### config.mk
export PLATFORM = asap7
export DESIGN_NAME = uart_rx_word_assembler
export DESIGN_NICKNAME = d
export VERILOG_FILES = /design/src/rtl/uart_pkg.sv /design/src/rtl/uart_rx_word_assembler_timer.sv /design/src/rtl/uart_rx_word_assembler.sv
export SDC_FILE = /design/constraint.sdc
export NUM_CORES = 1
export LEC_CHECK = 0
export BUFFER_PORTS_ARGS = -buffer_cell BUFx2_ASAP7_75t_R
export CAP_MARGIN = 5
export CORE_UTILIZATION = 60
export CORNER = BC
export DETAILED_ROUTE_END_ITERATION = 16
export PLACE_DENSITY = 0.86
export SLEW_MARGIN = 20
export SYNTH_ARGS = -nofsm -noshare
export SYNTH_HDL_FRONTEND = slang
export SYNTH_HIERARCHICAL = 1
export SYNTH_MINIMUM_KEEP_SIZE = 0
export SYNTH_SLANG_ARGS = --single-unit
export TNS_END_PERCENT = 20
### constraint.sdc
# times in ps, capacitances in fF
create_clock -name Clk -period 700 [get_ports Clk]
set_input_delay 70 -clock Clk [delete_from_list [all_inputs] [get_ports Clk]]
set_output_delay 70 -clock Clk [all_outputs]
set_load 10 [all_outputs]
### src/rtl/uart_pkg.sv
// Shared definitions for the UART receive word path: FSM encoding, default
// sizing and the byte-slot placement helper.
package uart_pkg;

    typedef enum logic [1:0] {
        IDLE    = 2'd0,
        COLLECT = 2'd1,
        HOLD    = 2'd2
    } rx_state_e;

    localparam int UART_NBYTES      = 4;
    localparam int UART_TIMEOUT_CYC = 200000;
    localparam int UART_TO_W        = 18;

    // Bit offset of byte slot 'slot' inside an nbytes-wide word.
    function automatic int slot_lsb(input int slot, input int nbytes, input bit msb_first);
        return msb_first ? 8 * (nbytes - 1 - slot) : 8 * slot;
    endfunction

endpackage

### src/rtl/uart_rx_word_assembler_timer.sv
// Inter-byte idle timer: counts enabled cycles since the last clear and emits
// a registered one-cycle expire pulse when the count reaches TIMEOUT_CYC-1.
module rx_idle_timer
    import uart_pkg::*;
#(
    parameter int TIMEOUT_CYC = UART_TIMEOUT_CYC,
    parameter int TO_W        = UART_TO_W
) (
    input  logic Clk,
    input  logic Rst_n,
    input  logic clr,
    input  logic en,
    output logic expire
);

    localparam logic [TO_W-1:0] CNT_LAST = TO_W'(TIMEOUT_CYC - 1);
    localparam logic [TO_W-1:0] CNT_PRE  = TO_W'(TIMEOUT_CYC - 2);

    logic [TO_W-1:0] count_q, count_d;
    logic            expire_q, expire_d;

    always_comb begin
        // NOTE: every comb output gets a default first so no path leaves it unassigned (no latch).
        count_d  = count_q;
        expire_d = 1'b0;
        if (clr) begin
            count_d = '0;
        end else if (en) begin
            if (count_q != CNT_LAST) count_d = count_q + TO_W'(1);
            // Registered so the pulse lines up with the count reaching CNT_LAST.
            expire_d = (count_q == CNT_PRE);
        end
    end

    always_ff @(posedge Clk or negedge Rst_n) begin
        if (!Rst_n) begin
            count_q  <= '0;
            expire_q <= 1'b0;
        end else begin
            // NOTE: state updates use <= so every flop samples pre-edge values.
            count_q  <= count_d;
            expire_q <= expire_d;
        end
    end

    assign expire = expire_q;

endmodule

### src/rtl/uart_rx_word_assembler.sv
// Packs UART RX bytes into NBYTES-wide words with a valid/ready handoff,
// overrun reporting and an inter-byte timeout that drops stale partial words.
module uart_rx_word_assembler
    import uart_pkg::*;
#(
    parameter int   NBYTES      = UART_NBYTES,
    parameter bit   MSB_FIRST   = 1'b1,
    parameter int   TIMEOUT_CYC = UART_TIMEOUT_CYC,
    parameter int   TO_W        = UART_TO_W,
    localparam int  CNT_W       = $clog2(NBYTES),
    localparam int  WORD_W      = 8 * NBYTES
) (
    input  logic              Clk,
    input  logic              Rst_n,
    input  logic              rx_done,
    input  logic [7:0]        rx_data,
    output logic [WORD_W-1:0] word_out,
    output logic              word_valid,
    input  logic              word_ready,
    output logic [CNT_W-1:0]  byte_cnt,
    output logic              overrun,
    output logic              timeout
);

    rx_state_e         state_q, state_d;
    logic [WORD_W-1:0] word_q, word_d;
    logic [CNT_W-1:0]  byte_cnt_q, byte_cnt_d;
    logic              overrun_q, overrun_d;
    logic              timeout_q, timeout_d;
    logic              timer_expire;

    // Timer only runs while a partial word is pending; any byte restarts it.
    rx_idle_timer #(
        .TIMEOUT_CYC (TIMEOUT_CYC),
        .TO_W        (TO_W)
    ) u_timer (
        .Clk    (Clk),
        .Rst_n  (Rst_n),
        .clr    (rx_done || (state_q != COLLECT)),
        .en     (state_q == COLLECT),
        .expire (timer_expire)
    );

    always_comb begin
        state_d    = state_q;
        word_d     = word_q;
        byte_cnt_d = byte_cnt_q;
        overrun_d  = 1'b0;
        timeout_d  = 1'b0;

        unique case (state_q)
            IDLE: begin
                word_d = '0;
                if (rx_done) begin
                    word_d[slot_lsb(0, NBYTES, MSB_FIRST) +: 8] = rx_data;
                    byte_cnt_d = CNT_W'(1);
                    state_d    = COLLECT;
                end
            end
            COLLECT: begin
                // A byte arriving on the expire cycle takes priority over the timeout.
                if (rx_done) begin
                    word_d[slot_lsb(int'(byte_cnt_q), NBYTES, MSB_FIRST) +: 8] = rx_data;
                    if (byte_cnt_q == CNT_W'(NBYTES - 1)) begin
                        byte_cnt_d = '0;
                        state_d    = HOLD;
                    end else begin
                        byte_cnt_d = byte_cnt_q + CNT_W'(1);
                    end
                end else if (timer_expire) begin
                    timeout_d  = 1'b1;
                    word_d     = '0;
                    byte_cnt_d = '0;
                    state_d    = IDLE;
                end
            end
            HOLD: begin
                if (word_ready) begin
                    word_d = '0;
                    if (rx_done) begin
                        word_d[slot_lsb(0, NBYTES, MSB_FIRST) +: 8] = rx_data;
                        byte_cnt_d = CNT_W'(1);
                        state_d    = COLLECT;
                    end else begin
                        state_d = IDLE;
                    end
                end else if (rx_done) begin
                    overrun_d = 1'b1;
                end
            end
            default: begin
                word_d     = '0;
                byte_cnt_d = '0;
                state_d    = IDLE;
            end
        endcase
    end

    always_ff @(posedge Clk or negedge Rst_n) begin
        if (!Rst_n) begin
            state_q    <= IDLE;
            word_q     <= '0;
            byte_cnt_q <= '0;
            overrun_q  <= 1'b0;
            timeout_q  <= 1'b0;
        end else begin
            state_q    <= state_d;
            word_q     <= word_d;
            byte_cnt_q <= byte_cnt_d;
            overrun_q  <= overrun_d;
            timeout_q  <= timeout_d;
        end
    end

    assign word_out   = word_q;
    assign word_valid = (state_q == HOLD);
    assign byte_cnt   = byte_cnt_q;
    assign overrun    = overrun_q;
    assign timeout    = timeout_q;

endmodule

### asap7_excerpts/config.mk
# Some lines of asap7/config.mk
# A value set with ?= is a default, which the design's own settings replace.
export DONT_USE_CELLS          = *x1p*_ASAP7* *xp*_ASAP7*
export DONT_USE_CELLS          += SDF* ICG*
export IO_PLACER_H             ?= M4
export IO_PLACER_V             ?= M5
export PLACE_DENSITY ?= 0.60
export MIN_ROUTING_LAYER       ?= M2
export MIN_CLK_ROUTING_LAYER   ?= M4
export MAX_ROUTING_LAYER       ?= M7
### asap7_excerpts/tech.lef
# Some lines of asap7/lef/asap7_tech_1x_201209.lef
LAYER M2
  TYPE ROUTING ;
  DIRECTION HORIZONTAL ;
  WIDTH 0.018 ;
  PITCH 0.045 0.036 ;
END M2
LAYER M3
  TYPE ROUTING ;
  DIRECTION VERTICAL ;
  PITCH 0.036 ;
  WIDTH 0.018 ;
END M3
LAYER M4
  TYPE ROUTING ;
  DIRECTION HORIZONTAL ;
  PITCH 0.048 ;
  WIDTH 0.024 ;
END M4
LAYER M5
  TYPE ROUTING ;
  DIRECTION VERTICAL ;
  PITCH 0.048 ;
  WIDTH 0.024 ;
END M5
LAYER M6
  TYPE ROUTING ;
  DIRECTION HORIZONTAL ;
  PITCH 0.064 ;
  WIDTH 0.032 ;
END M6
LAYER M7
  TYPE ROUTING ;
  DIRECTION VERTICAL ;
  PITCH 0.064 ;
  WIDTH 0.032 ;
  TYPE ROUTING ;
  DIRECTION VERTICAL ;
END M7
# Some lines of asap7/lef/asap7sc7p5t_28_R_1x_220121a.lef
SITE asap7sc7p5t
  CLASS CORE ;
  SIZE 0.054 BY 0.270 ;
END asap7sc7p5t
### asap7_excerpts/setRC.tcl
# Some lines of asap7/setRC.tcl
# Resistance in kohm and capacitance in fF, per um of wire. Final timing uses extracted values instead.
set_layer_rc -layer M2 -resistance 4.62311E-02 -capacitance 1.84542E-01
set_layer_rc -layer M3 -resistance 3.63251E-02 -capacitance 1.53955E-01
set_layer_rc -layer M4 -resistance 2.03083E-02 -capacitance 1.89434E-01
set_layer_rc -layer M5 -resistance 1.93005E-02 -capacitance 1.71593E-01
set_layer_rc -layer M6 -resistance 1.18619E-02 -capacitance 1.76146E-01
set_layer_rc -layer M7 -resistance 1.25311E-02 -capacitance 1.47030E-01
set_wire_rc -signal -resistance 3.23151E-02 -capacitance 1.73323E-01
set_wire_rc -clock -resistance 5.13971E-02 -capacitance 1.44549E-01
### asap7_excerpts/cells.lib
/* Excerpt of the cell library that the flow read, with its values unchanged. Cells: for some kinds
   of gate, the type with the most total area after synthesis (run 1). Some cells of the worst setup
   path after synthesis (run 1) are included. Some of that path's arcs have their delay table, in
   full. Units and nominal conditions, the same in each file, are given once. Other cells,
   attributes and tables are omitted. */
/* asap7/lib/NLDM/asap7sc7p5t_AO_RVT_FF_nldm_211120.lib.gz */
library (asap7sc7p5t_AO_RVT_FF_nldm_211120) {
  delay_model : table_lookup;
  capacitive_load_unit (1,ff);
  leakage_power_unit : "1pW";
  time_unit : "1ps";
  voltage_unit : "1V";
  nom_temperature : 0;
  nom_voltage : 0.77;
  operating_conditions (PVT_0P77V_0C) {
    process : 1;
    temperature : 0;
    voltage : 0.77;
  }
  cell (AO32x1_ASAP7_75t_R) {
    area : 0.11664;
    leakage_power () {
      value : 81.0493;
    }
    pin (Y) {
      direction : output;
      function : "(A1 * A2 * A3) + (B1 * B2)";
    }
    pin (A1) {
      direction : input;
      capacitance : 0.555933;
      rise_capacitance : 0.551033;
      fall_capacitance : 0.555933;
    }
    pin (A2) {
      direction : input;
      capacitance : 0.469737;
      rise_capacitance : 0.469737;
      fall_capacitance : 0.466388;
    }
    pin (A3) {
      direction : input;
      capacitance : 0.517448;
      rise_capacitance : 0.517448;
      fall_capacitance : 0.513832;
    }
    pin (B1) {
      direction : input;
      capacitance : 0.485909;
      rise_capacitance : 0.485159;
      fall_capacitance : 0.485909;
    }
    pin (B2) {
      direction : input;
      capacitance : 0.443089;
      rise_capacitance : 0.443089;
      fall_capacitance : 0.437955;
    }
  }
}
/* asap7/lib/NLDM/asap7sc7p5t_INVBUF_RVT_FF_nldm_220122.lib.gz */
library (asap7sc7p5t_INVBUF_RVT_FF_nldm_211120) {
  lu_table_template (delay_template_7x7_x1) {
    variable_1 : input_net_transition;
    variable_2 : total_output_net_capacitance;
  }
  cell (BUFx6f_ASAP7_75t_R) {
    area : 0.1458;
    pin (Y) {
      direction : output;
      function : "A";
      timing () {
        related_pin : "A";
        timing_sense : positive_unate;
        timing_type : combinational;
        cell_fall (delay_template_7x7_x1) {
          index_1 ("5, 10, 20, 40, 80, 160, 320");
          index_2 ("2.88, 5.76, 11.52, 23.04, 46.08, 92.16, 184.32");
          values ( \
            "11.6621, 13.293, 16.0337, 20.8956, 30.1405, 48.369, 84.7359", \
            "13.3651, 14.9841, 17.745, 22.5971, 31.841, 50.0699, 86.4332", \
            "16.4406, 18.0847, 20.795, 25.6444, 34.9128, 53.1437, 89.5148", \
            "20.8547, 22.59, 25.426, 30.38, 39.6808, 57.9089, 94.2168", \
            "27.0463, 28.9333, 31.9833, 37.1106, 46.4456, 64.7215, 101.006", \
            "35.7222, 37.8226, 41.1084, 46.4533, 55.8543, 74.0139, 110.301", \
            "48.2373, 50.5824, 54.2681, 60.1279, 69.7688, 87.9994, 124.265" \
          );
        }
      }
    }
    pin (A) {
      direction : input;
      capacitance : 1.33316;
      rise_capacitance : 1.33316;
      fall_capacitance : 1.32962;
    }
  }
  cell (INVx1_ASAP7_75t_R) {
    area : 0.04374;
    leakage_power () {
      value : 32.6162;
    }
    pin (Y) {
      direction : output;
      function : "!A";
    }
    pin (A) {
      direction : input;
      capacitance : 0.683716;
      rise_capacitance : 0.683678;
      fall_capacitance : 0.683716;
    }
  }
}
/* asap7/lib/NLDM/asap7sc7p5t_SEQ_RVT_FF_nldm_220123.lib */
library (asap7sc7p5t_SEQ_RVT_FF_nldm_220123) {
  lu_table_template (delay_template_7x7) {
    variable_1 : input_net_transition;
    variable_2 : total_output_net_capacitance;
  }
  cell (DFFASRHQNx1_ASAP7_75t_R) {
    area : 0.37908;
    leakage_power () {
      value : 190.671;
    }
    pin (QN) {
      direction : output;
      function : "IQN";
      timing () {
        related_pin : "CLK";
        timing_sense : non_unate;
        timing_type : rising_edge;
        cell_fall (delay_template_7x7) {
          index_1 ("5, 10, 20, 40, 80, 160, 320");
          index_2 ("0.72, 1.44, 2.88, 5.76, 11.52, 23.04, 46.08");
          values ( \
            "36.5224, 40.4407, 46.7566, 56.3899, 71.9257, 99.6584, 153.253", \
            "38.0546, 41.9779, 48.2945, 57.9249, 73.4601, 101.169, 154.744", \
            "40.8568, 44.7739, 51.0991, 60.73, 76.2625, 103.966, 157.508", \
            "45.0069, 48.9207, 55.2367, 64.8754, 80.4174, 108.155, 161.747", \
            "50.5199, 54.4289, 60.7485, 70.3828, 85.9414, 113.695, 167.257", \
            "57.7569, 61.6462, 67.9493, 77.5765, 93.1119, 120.851, 174.49", \
            "66.8251, 70.6945, 76.9778, 86.5942, 102.135, 129.85, 183.41" \
          );
        }
      }
    }
    pin (CLK) {
      direction : input;
      capacitance : 0.503152;
      rise_capacitance : 0.503152;
      fall_capacitance : 0.502958;
    }
    pin (D) {
      direction : input;
      capacitance : 0.623429;
      rise_capacitance : 0.623429;
      fall_capacitance : 0.620511;
    }
    pin (RESETN) {
      direction : input;
      capacitance : 0.802909;
      rise_capacitance : 0.802909;
      fall_capacitance : 0.800303;
    }
    pin (SETN) {
      direction : input;
      capacitance : 1.16446;
      rise_capacitance : 1.16211;
      fall_capacitance : 1.16446;
    }
    ff (IQN,IQNN) {
      clear : "!SETN";
      clocked_on : "CLK";
      next_state : "!D";
      preset : "!RESETN";
    }
  }
}
The excerpt's cells in the synthesized netlist (run 1):

Cells by type
* DFFASRHQNx1: count 57, area of all instances 21.608 µm²
* AO32x1: count 25, area of all instances 2.916 µm²
* INVx1: count 50, area of all instances 2.187 µm²
* BUFx6f: count 5, area of all instances 0.729 µm²
* other types (36): count 119, area of all instances 12.758 µm²
* total: count 256, area of all instances 40.197 µm²

Worst setup path after synthesis (run 1), arc by arc:

No wires, ideal clock.

* path type: register to register
* launch clock arrival: 0.0 ps

Arc by arc
* DFFASRHQNx1: arc CLK -> QN, edge in and out rise -> fall, input transition 0.0 ps, fanout 8, output load 5.39 fF, arc delay 53.6 ps
* INVx2: arc A -> Y, edge in and out fall -> rise, input transition 38.7 ps, fanout 4, output load 2.53 fF, arc delay 13.8 ps
* AND2x2: arc A -> Y, edge in and out rise -> rise, input transition 16.6 ps, fanout 6, output load 3.34 fF, arc delay 20.0 ps
* BUFx2: arc A -> Y, edge in and out rise -> rise, input transition 14.1 ps, fanout 5, output load 5.60 fF, arc delay 21.7 ps
* INVx2: arc A -> Y, edge in and out rise -> fall, input transition 19.6 ps, fanout 10, output load 7.17 fF, arc delay 15.7 ps
* OR4x1: arc A -> Y, edge in and out fall -> fall, input transition 21.1 ps, fanout 1, output load 1.33 fF, arc delay 28.2 ps
* BUFx6f: arc A -> Y, edge in and out fall -> fall, input transition 13.2 ps, fanout 8, output load 6.41 fF, arc delay 16.3 ps
* OR5x1: arc D -> Y, edge in and out fall -> fall, input transition 9.0 ps, fanout 1, output load 1.08 fF, arc delay 33.3 ps
* XOR2x2: arc B -> Y, edge in and out fall -> rise, input transition 13.5 ps, fanout 1, output load 1.09 fF, arc delay 25.8 ps
* AND2x4: arc B -> Y, edge in and out rise -> rise, input transition 8.0 ps, fanout 1, output load 0.62 fF, arc delay 13.0 ps

* arrival: 241.2 ps
* data required time: 685.4 ps
* setup slack: 444.2 ps

==> results.ini, run 1 <==
[logic_synthesis]
synth_seq_area_share_pct = 53.75
ys_types = 40
postSynth.asyncResetShare_pct = 100.0
synthCells = 256
yosys_most_used_dff = DFFASRHQNx1
avgSynthCellArea_um2 = 0.1570
synth-seq-cells = 57
syn_area_um2 = 40.20
yosysWarningCount = 33

[place]
place_ws_ps = 439.9
dp_hpwl_um = 529.4
portBuffers = 48
gp_congestion = 0.5460

[drt]
ant_nets = 0
routedWlPerCell_um = 1.708
dr.first_iter.drc_count = 158
vias = 2820
viasPerCell = 6.651
route.detailed.drc = 0
drt_wl_total_um = 724
m2Wirelength_um = 243
dr.pass1.iters = 3
routed-wl-m4_um = 92
routed-wl-m3_um = 350

[global_routing]
grt_max_degree = 58
grt_pass1_vias = 2550
grt_usage_pct = 9.179
overflow = 0
grt_pass1_wl_mm = 1.187

[final_layout]
n_fill_cell = 323
drive_above_1_share_pct = 29.95
num_antenna_cells = 0
nets = 371
syn_to_final_growth_pct = 20.06

[floorplanning]
initial_utilization_pct = 60.86
die-area_um2 = 103.7
placementRows = 30
ios = 49
coreArea_um2 = 66.05
dieWidth_um = 10.19
die_h_um = 10.19

[timing]
hold_viol_final = 0
fmax_mhz = 3750
worst_pin_slew_ps = 196.5
relSlewSlack_pct = 38.60
rsz0062_at_grt = no
fin_skew_ps = 3.421
slew_viol_final = 0
timing.final.crit_share_pct = 38.10
setup_viol = 0
timing.setup.tns_ps = 0
fin_worst_hold_slack_ps = 39.83
min_period_ps = 266.7
setup_ws_ps = 433.3

[critical_path]
crit_path_end = u_timer/count_q[17]$_DFFE_PN0P_
crit_type = reg -> reg
r2r_slack_ps = 433
end_kind = flip-flop
cp-startpoint = state_q[0]$_DFFE_PN0P_
reg2reg_from = state_q[0]$_DFFE_PN0P_
required_ps = 732
start_kind = flip-flop
crit_chain = INVx2 > AND2x2 > INVx2 > OR4x1 > OR5x1 > XOR2x2 > AND2x4
slowest_stage = DFFASRHQNx1
cp_common_cell = INVx2
r2r_cells = 7
slowest_delay_ps = 62
critical_path.max_fanout = 10
crit-reg2reg-capture = u_timer/count_q[17]$_DFFE_PN0P_
arrival_ps = 299

[run_status]
status = completed

[run]
cap_violations = 0

[cts]
clkTransAtPathRegs_ps = 24
cts_resized = 0
cts_made_buffers = 9
htreeDepth = 3
tritoncts = done
cts_setup_buffers = 0
cts_root_buf = BUFx2
postCtsHoldBufs = 0
clockBufferDepth = 2
clock_latency_ps = 45
cts.sinks = 57

[hold_path]
holdPathStages = 2
min_path_type = in -> reg

[pwr]
vdd.ir_drop.worst_uv = 1835
total_power_mw = 0.4148
power_density_nw_per_um2 = 8595
leakage_nw = 20.68

## metrics by stage
step / std cells / cell area, um^2 / utilization, %
final: 424 / 48.26 / 73.07
after global routing: 424 / 48.26 / 73.07
after CTS: 424 / 48.26 / 73.07
after detailed placement: 408 / 46.64 / 70.62
after global placement: 408 / 46.64 / 70.62
after floorplan: 311 / 42.60 / -
## registers in the layout, summed over array words and instances (netlist names)
signal	count
overrun	1
word_out	32
timeout	1
state_q	2
byte_cnt	2
u_timer/expire	1
u_timer/count_q	18
## layout make-up
type                       count  area [um^2]  area share (%)
clock buffer                  13        1.371           2.840
clock inverter                 3       0.2479          0.5136
inverter                      54        2.435           5.045
multi-input combinational    132        14.86           30.79
sequential                    57        21.61           44.77
tap                           60        1.750           3.625
tie                           57        2.493           5.166
timing repair buffer          48        3.499           7.251
## cells in the mapped netlist (2+ instances only)
library cell,instances,share of area [%]
AND2x2,6,1.3
AND3x1,13,2.8
AO21x1,3,0.65
AO221x1,2,0.73
AO221x2,2,0.80
AO22x1,8,2.6
AO31x2,2,1.2
AO32x1,25,7.3
AOI21x1,4,1.2
BUFx2,3,0.54
BUFx3,3,0.65
BUFx6f,5,1.8
DFFASRHQNx1,57,54
INVx1,50,5.4
INVx2,3,0.44
NAND2x1,10,2.2
NOR2x1,3,0.65
NOR2x2,2,0.73
OA211x2,4,1.2
OA21x2,4,1.0
OAI21x1,3,0.87
OR2x2,4,0.87
OR3x1,7,1.5
OR3x2,5,1.3
OR4x1,6,1.5
OR4x2,3,0.87
OR5x1,2,0.58
TIEHIx1,2,0.22
XNOR2x1,2,0.87
XOR2x2,3,1.2
## power breakdown
group	internal, mW	switching (mW)
clock network	0.0468	0.0471
logic	0.0550	0.138
registers	0.112	0.0157
total	0.214	0.200
## worst min path at each step
| stage | from | to | slack [ps] |
|---|---|---|---|
| final | rx_data[4] | word_out[28]$_DFFE_PN0P_ | 40 |
| after global routing | rx_data[6] | word_out[14]$_DFFE_PN0P_ | 38 |
| after CTS | rx_data[5] | word_out[29]$_DFFE_PN0P_ | 39 |
| after detailed placement | u_timer/count_q[5]$_DFFE_PN0P_ | u_timer/count_q[5]$_DFFE_PN0P_ | 46 |
| after global placement | u_timer/count_q[5]$_DFFE_PN0P_ | u_timer/count_q[5]$_DFFE_PN0P_ | 46 |
| after floorplan | u_timer/count_q[5]$_DFFE_PN0P_ | u_timer/count_q[5]$_DFFE_PN0P_ | 42 |
## metal layers
metal / up-vias / track usage, % / part of all wire, %
M7: - / 0 / 0
M6: 0 / 0 / 0
M5: 0 / 4.366 / 5.1
M4: 40 / 2.702 / 13
M3: 240 / 17.12 / 48
M2: 1501 / 21.47 / 34
M1: 1039 / - / -
## placed cells by master (no fill, tap or decap), drive strengths merged, types with 5 or more instances in the layout
cell,count
BUF,61
DFFASRHQN,57
TIEHI,57
INV,57
AO32,25
AND3,14
OR3,13
NAND2,10
OR4,9
AO22,8
AND2,7
OR2,5
NOR2,5
## cells by family (layout without fill, tap and decap cells)
logic type | Yosys count | after routing | synth area share (%)
buf+inv | 65 | 118 | 9.068
simple gates | 68 | 68 | 16.50
flops | 57 | 57 | 53.75
xor+xnor | 5 | 5 | 2.067
compound gates | 59 | 59 | 18.39
other cells | 2 | 57 | 0.2176
## critical path, delay by kind of cell, from the launching register on
kind / cells / cell delay [ps]
AND/OR/NAND/NOR: 4 / 127
flip-flops: 1 / 62
buffers and inverters: 2 / 36
XOR/XNOR: 1 / 26
Note: power is estimated with default switching activity, not from simulation.
==> run 2, diff against run 1 <==
--- a/config.mk
+++ b/config.mk
@@ -7,10 +7,10 @@
 export LEC_CHECK = 0
 export BUFFER_PORTS_ARGS = -buffer_cell BUFx2_ASAP7_75t_R
 export CAP_MARGIN = 5
-export CORE_UTILIZATION = 60
+export CORE_UTILIZATION = 57
 export CORNER = BC
 export DETAILED_ROUTE_END_ITERATION = 16
-export PLACE_DENSITY = 0.86
+export PLACE_DENSITY = 0.82
 export SLEW_MARGIN = 20
 export SYNTH_ARGS = -nofsm -noshare
 export SYNTH_HDL_FRONTEND = slang
==> constraint.sdc (replaced) <==
# times in ps, capacitances in fF
create_clock -name Clk -period 270 [get_ports Clk]
set_input_delay 27 -clock Clk [delete_from_list [all_inputs] [get_ports Clk]]
set_output_delay 27 -clock Clk [all_outputs]
set_load 10 [all_outputs]
==> run 2 against run 1 <==
  * Clock power grew to 2.5 times the previous value
  * Combinational power grew to 2.7 times the previous value
  * Critical path type unchanged
  * Register-to-register slack worse by 400 ps
  * Final cell count grew 2.4%
  * Sequential share of layout area fell by 0.73 points
  * Die area up 4.2%
  * Highest routed layer unchanged
  * Via count is 1.5% higher
==> results.ini, run 2 (synthesis results as in run 1) <==
[run_status]
status = completed

[drt]
ant_nets = 0  ; unchanged
dr.pass1.iters = 3  ; unchanged
vias = 2862  ; +1.5%
highest_layer = M5
viasPerCell = 6.594  ; -0.85%
route.detailed.drc = 0  ; unchanged
routedWlPerCell_um = 1.641  ; -3.9%
m2Wirelength_um = 247  ; +1.6%
drt_wl_total_um = 712  ; -1.7%
routed-wl-m3_um = 359  ; +2.6%
dr.first_iter.drc_count = 83  ; -47%
routed-wl-m4_um = 86  ; -6.5%

[critical_path]
end_kind = flip-flop
r2r_slack_ps = 32  ; -401 ps
crit-reg2reg-capture = u_timer/count_q[17]$_DFFE_PN0P_
critical_path.max_fanout = 8  ; -2
reg2reg_from = u_timer/count_q[0]$_DFFE_PN0P_
start_kind = flip-flop
crit_type = reg -> reg
r2r_cells = 5  ; -2
required_ps = 302  ; -430 ps
cp-startpoint = u_timer/count_q[0]$_DFFE_PN0P_
arrival_ps = 270  ; -29 ps

[cts]
clock_latency_ps = 45  ; about the same
clockBufferDepth = 2  ; unchanged
postCtsHoldBufs = 8  ; +8
clkTransAtPathRegs_ps = 22  ; -2 ps
cts_root_buf = BUFx2
cts_made_buffers = 9  ; unchanged
cts.sinks = 57  ; unchanged
tritoncts = done
cts_resized = 0  ; unchanged
cts_setup_buffers = 0  ; unchanged
htreeDepth = 3  ; unchanged

[global_routing]
grt_pass1_vias = 2477  ; -2.9%
grt_usage_pct = 8.122  ; -1.1 points
grt_pass1_wl_mm = 1.147  ; -3.4%
grt_max_degree = 58  ; unchanged
overflow = 0  ; unchanged

[floorplanning]
coreArea_um2 = 67.80  ; +2.6%
die_h_um = 10.40  ; +2.1%
placementRows = 30  ; unchanged
ios = 49  ; unchanged
dieWidth_um = 10.40  ; +2.1%
die-area_um2 = 108.1  ; +4.2%
initial_utilization_pct = 59.29  ; -1.6 points

[place]
portBuffers = 48  ; unchanged
gp_congestion = 0.5295  ; -3.0%
dp_hpwl_um = 534.7  ; +1.0%
dpl_cell_area_um2 = 46.90  ; +0.56%

[hold_path]
holdPathStages = 2  ; unchanged
min_from = rx_done
min_path_type = in -> reg
worstHoldEndpoint = overrun$_DFF_PN0_

[final_layout]
drive_above_1_share_pct = 31.82  ; +1.9 points
final_area_um2 = 49.06  ; +1.7%
largest_reg_flops = 32  ; unchanged
mostFrequentLayoutCells = BUFx2, DFFASRHQNx1, TIEHIx1
syn_to_final_growth_pct = 22.05
final_common_cell = BUFx2
num_antenna_cells = 0  ; unchanged
nets = 382  ; +3.0%

[timing]
fin_skew_ps = 4.430  ; +1.008 ps
min_period_ps = 237.9  ; -28.77 ps
slew_viol_final = 0  ; unchanged
timing.final.crit_share_pct = 88.12  ; +50 points
rsz0062_at_grt = no
setup_viol = 0  ; unchanged
relSlewSlack_pct = 37.88  ; -0.72 points
hold_viol_final = 0  ; unchanged
worst_pin_slew_ps = 198.8  ; +2.306 ps
fmax_mhz = 4203  ; +12%
timing.setup.tns_ps = 0  ; unchanged

[pwr]
vdd.ir_drop.worst_uv = 5123  ; +180%
swShare_pct = 47.23  ; -1.1 points
combPwrFrac_pct = 48.0  ; +1.5 points
power_density_nw_per_um2 = 22040  ; +160%
p_sw_mw = 0.5107  ; +150%
p_clk_share_pct = 21.9  ; -0.7 points
pwr-share-seq_pct = 30.1  ; -0.8 points
intPower_mw = 0.5706  ; +170%
leakage_nw = 21.26  ; +2.8%

[run]
cap_violations = 0  ; unchanged

[run 2: cell types whose count changed in the layout (fill, tap and decap cells not counted), sizes merged]
| cell | change |
|---|---|
| INV | -2 |
| BUF | +12 |
[run 2: worst max path at each step]
stage	endpoint	slack [ps]	cells past startpoint
after floorplan	u_timer/count_q[17]$_DFFE_PN0P_	14	9
after global placement	u_timer/count_q[17]$_DFFE_PN0P_	40	5
after detailed placement	u_timer/count_q[17]$_DFFE_PN0P_	37	5
after CTS	u_timer/count_q[17]$_DFFE_PN0P_	34	5
after global routing	u_timer/count_q[17]$_DFFE_PN0P_	29	5
final	u_timer/count_q[17]$_DFFE_PN0P_	32	5
[run 2: area by class of cell]
class                   instances  area, um^2
multi-input cells             132       14.86
tie cells                      57       2.493
fillers                       347       18.74
flip-flops and latches         57       21.61
inverters                      54       2.435
repair buffers                 59       4.345
clock buffers                  14       1.487
well taps                      60       1.750
clock inverters                 1     0.08748
[run 2: power by group through the flow]
| stage | logic, mW | clock network (mW) | registers [mW] |
|---|---|---|---|
| finish | 0.519 | 0.237 | 0.325 |
| global route | 0.535 | 0.248 | 0.328 |
| CTS | 0.518 | 0.238 | 0.325 |
| detailed placement | 0.515 | 0 | 0.332 |
| global placement | 0.512 | 0 | 0.331 |
| floorplan | 0.441 | 0 | 0.323 |
[run 2: per-layer routing]
metal	global-route usage [%]	vias up
M6	0	0
M4	2.919	29
M2	18.27	1547
M1	-	1060
M7	0	-
M3	16.42	226
M5	2.152	0
[run 2: metrics by stage]
stage	setup WS (ps)	std cells	total power [mW]	utilization (%)	hold WS, ps
after floorplan	14.21	311	0.7633	-	10.10
after global placement	39.96	411	0.8429	69.18	44.45
after detailed placement	37.25	411	0.8467	69.18	44.85
after CTS	34.45	434	1.081	72.37	4.346
after global routing	29.46	434	1.111	72.37	3.423
final	32.07	434	1.081	72.37	4.930
[run 2: critical path, cell delays in order, from the launching register on]
cell and delay [ps]:
DFFASRHQNx1 59, OR4x2 42, OR4x1 45, OR5x1 39, XOR2x2 26, AND2x4 13
==> run 3, diff against run 2 <==
--- a/config.mk
+++ b/config.mk
@@ -7,10 +7,11 @@
 export LEC_CHECK = 0
 export BUFFER_PORTS_ARGS = -buffer_cell BUFx2_ASAP7_75t_R
 export CAP_MARGIN = 5
+export CORE_ASPECT_RATIO = 0.6
 export CORE_UTILIZATION = 57
 export CORNER = BC
 export DETAILED_ROUTE_END_ITERATION = 16
-export PLACE_DENSITY = 0.82
+export PLACE_DENSITY_LB_ADDON = 0.15
 export SLEW_MARGIN = 20
 export SYNTH_ARGS = -nofsm -noshare
 export SYNTH_HDL_FRONTEND = slang
==> run 3 against run 2 <==
  * Non-clock buffer count shrank 3
  * Sequential share of layout area grew 0.10 points
  * Global-route usage is 1.4 points higher
  * Critical endpoint unchanged
  * Routed wire length increased by 13%
  * Die area increased by 1.0%
  * Largest cell class unchanged
  * Worst hold slack lost 4.1 ps
  * Clock power rose by 32%
  * Fmax is 4.4% lower
  * Highest routed layer unchanged
==> results.ini, run 3 (synthesis results as in run 1) <==
[final_layout]
mostFrequentLayoutCells = DFFASRHQNx1, TIEHIx1, BUFx2
largest_reg_flops = 32  ; unchanged
nets = 379  ; -0.79%
drive_above_1_share_pct = 31.27  ; -0.55 points
syn_to_final_growth_pct = 21.76
num_antenna_cells = 0  ; unchanged
seqCellArea_um2 = 21.61  ; unchanged
n_fill_cell = 364  ; +4.9%
multi_input_area_um2 = 14.86  ; unchanged

[timing]
setup_viol = 0  ; unchanged
relSlewSlack_pct = 35.01  ; -2.9 points
fin_worst_hold_slack_ps = 0.8387  ; -4.091 ps
fin_skew_ps = 2.694  ; -1.736 ps
worst_pin_slew_ps = 208.0  ; +9.192 ps
timing.final.crit_share_pct = 92.17  ; +4.0 points
fmax_mhz = 4018  ; -4.4%
min_period_ps = 248.9  ; +10.93 ps
slew_viol_final = 0  ; unchanged
timing.setup.tns_ps = 0  ; unchanged
rsz0062_at_grt = no
hold_viol_final = 0  ; unchanged

[run]
cap_violations = 0  ; unchanged

[pwr]
leakage_nw = 21.71  ; +2.1%
power_density_nw_per_um2 = 23550  ; +6.9%
vdd.ir_drop.worst_uv = 17550  ; +240%

[floorplanning]
dieWidth_um = 12.84  ; +24%
placementRows = 23  ; -23%
coreArea_um2 = 67.07  ; -1.1%
ios = 49  ; unchanged
initial_utilization_pct = 59.93  ; +0.64 points
die_h_um = 8.505  ; -18%
die-area_um2 = 109.2  ; +1.0%

[place]
portBuffers = 48  ; unchanged
dp_hpwl_um = 591.9  ; +11%
gp_congestion = 0.5496  ; +3.8%

[critical_path]
arrival_ps = 280  ; +11 ps
path_depth = 7  ; +2
cp_common_cell = INVx2
crit-reg2reg-capture = u_timer/count_q[17]$_DFFE_PN0P_
r2r_cells = 7  ; +2
cp-startpoint = state_q[0]$_DFFE_PN0P_
start_kind = flip-flop
required_ps = 302  ; about the same
reg2reg_from = state_q[0]$_DFFE_PN0P_
slowest_stage = OR4x1
path_delay_family = simple AND/OR/NAND/NOR gates
path_buf_inv = 2  ; +2
slowest_delay_ps = 47  ; -12 ps
crit_chain = INVx2 > AND2x2 > INVx2 > OR4x1 > OR5x1 > XOR2x2 > AND2x4
end_kind = flip-flop
crit_type = reg -> reg
crit_path_end = u_timer/count_q[17]$_DFFE_PN0P_
critical_path.max_fanout = 10  ; +2
r2r_slack_ps = 21  ; -11 ps

[global_routing]
grt_usage_pct = 9.538  ; +1.4 points
use_m3_pct = 15.62  ; -0.80 points
grt_use_m4_pct = 4.022  ; +1.1 points
overflow = 0  ; unchanged
grt_use_m2_pct = 24.91  ; +6.6 points
grt_pass1_vias = 2596  ; +4.8%
grt_pass1_wl_mm = 1.285  ; +12%
grt_max_degree = 58  ; unchanged
busiest_layer = M2

[drt]
dr.pass1.iters = 4  ; +1
drt_wl_total_um = 804  ; +13%
dr.first_iter.drc_count = 64  ; -23%
ant_nets = 0  ; unchanged
routedWlPerCell_um = 1.928  ; +18%
route.detailed.drc = 0  ; unchanged
viasPerCell = 7.118  ; +7.9%
vias = 2968  ; +3.7%

[cts]
cts_made_buffers = 9  ; unchanged
cts.sinks = 57  ; unchanged
clockBufferDepth = 2  ; unchanged
htreeDepth = 3  ; unchanged
tritoncts = done
clkTransAtPathRegs_ps = 15  ; -7 ps
cts_root_buf = BUFx4
clock_latency_ps = 45  ; about the same

[hold_path]
min_path_type = in -> reg

[run_status]
status = completed

==> run 3: changes by cell type in the layout (fill, tap and decap cells not counted) <==
cell    before  now
BUFx8        3    1
BUFx3        3    2
BUFx12       1    4
BUFx4        0    9
INVx4        1    0
BUFx2       66   55
==> run 3: cell type report <==
| cell class | count | share of cell area, % |
|---|---|---|
| Sequential cell | 57 | 44.15 |
| Multi-Input combinational cell | 132 | 30.35 |
| Timing Repair Buffer | 56 | 8.400 |
| Tie cell | 57 | 5.094 |
| Inverter | 54 | 4.975 |
| Clock buffer | 15 | 4.290 |
| Tap cell | 46 | 2.741 |
==> run 3: worst min path at each step <==
stage | from | end | cells past startpoint
detailed placement | u_timer/count_q[5]$_DFFE_PN0P_ | u_timer/count_q[5]$_DFFE_PN0P_ | 1
global route | rx_data[5] | word_out[29]$_DFFE_PN0P_ | 2
floorplan | Rst_n | byte_cnt[0]$_DFFE_PN0P_ | 0
CTS | rx_data[0] | word_out[24]$_DFFE_PN0P_ | 2
global placement | u_timer/count_q[5]$_DFFE_PN0P_ | u_timer/count_q[5]$_DFFE_PN0P_ | 1
finish | rx_data[4] | word_out[20]$_DFFE_PN0P_ | 2
==> run 3: layer usage <==
metal / wire, um / up-vias
M7: 0 / -
M6: 0 / 0
M5: 28 / 0
M4: 148 / 41
M3: 343 / 295
M2: 283 / 1577
M1: - / 1055
==> run 3: per-stage QoR <==
stage	cells	util, %	power (mW)	setup WS [ps]	area, um^2
floorplan	311	-	0.7633	14.21	42.60
global placement	396	69.20	0.8378	29.73	46.41
detailed placement	396	69.20	0.8417	26.20	46.41
CTS	414	72.65	1.151	22.96	48.73
global route	417	72.98	1.182	15.03	48.95
finish	417	72.98	1.153	21.14	48.95
==> run 3: timing repair <==
| item | CTS | global route |
|---|---|---|
| setup endpoints to repair | 0 | 0 |
| resized for setup | 0 | 0 |
| setup buffers | 0 | 0 |
| hold buffers | 3 | 3 |
| hold endpoints to repair | 3 | 7 |
==> run 3: where the power goes <==
| group | total (mW) | switching [mW] | leakage, nW | internal (mW) |
|---|---|---|---|---|
| logic | 0.514 | 0.365 | 14.1 | 0.149 |
| registers | 0.326 | 0.0331 | 5.84 | 0.293 |
| clock network | 0.312 | 0.113 | 1.79 | 0.199 |
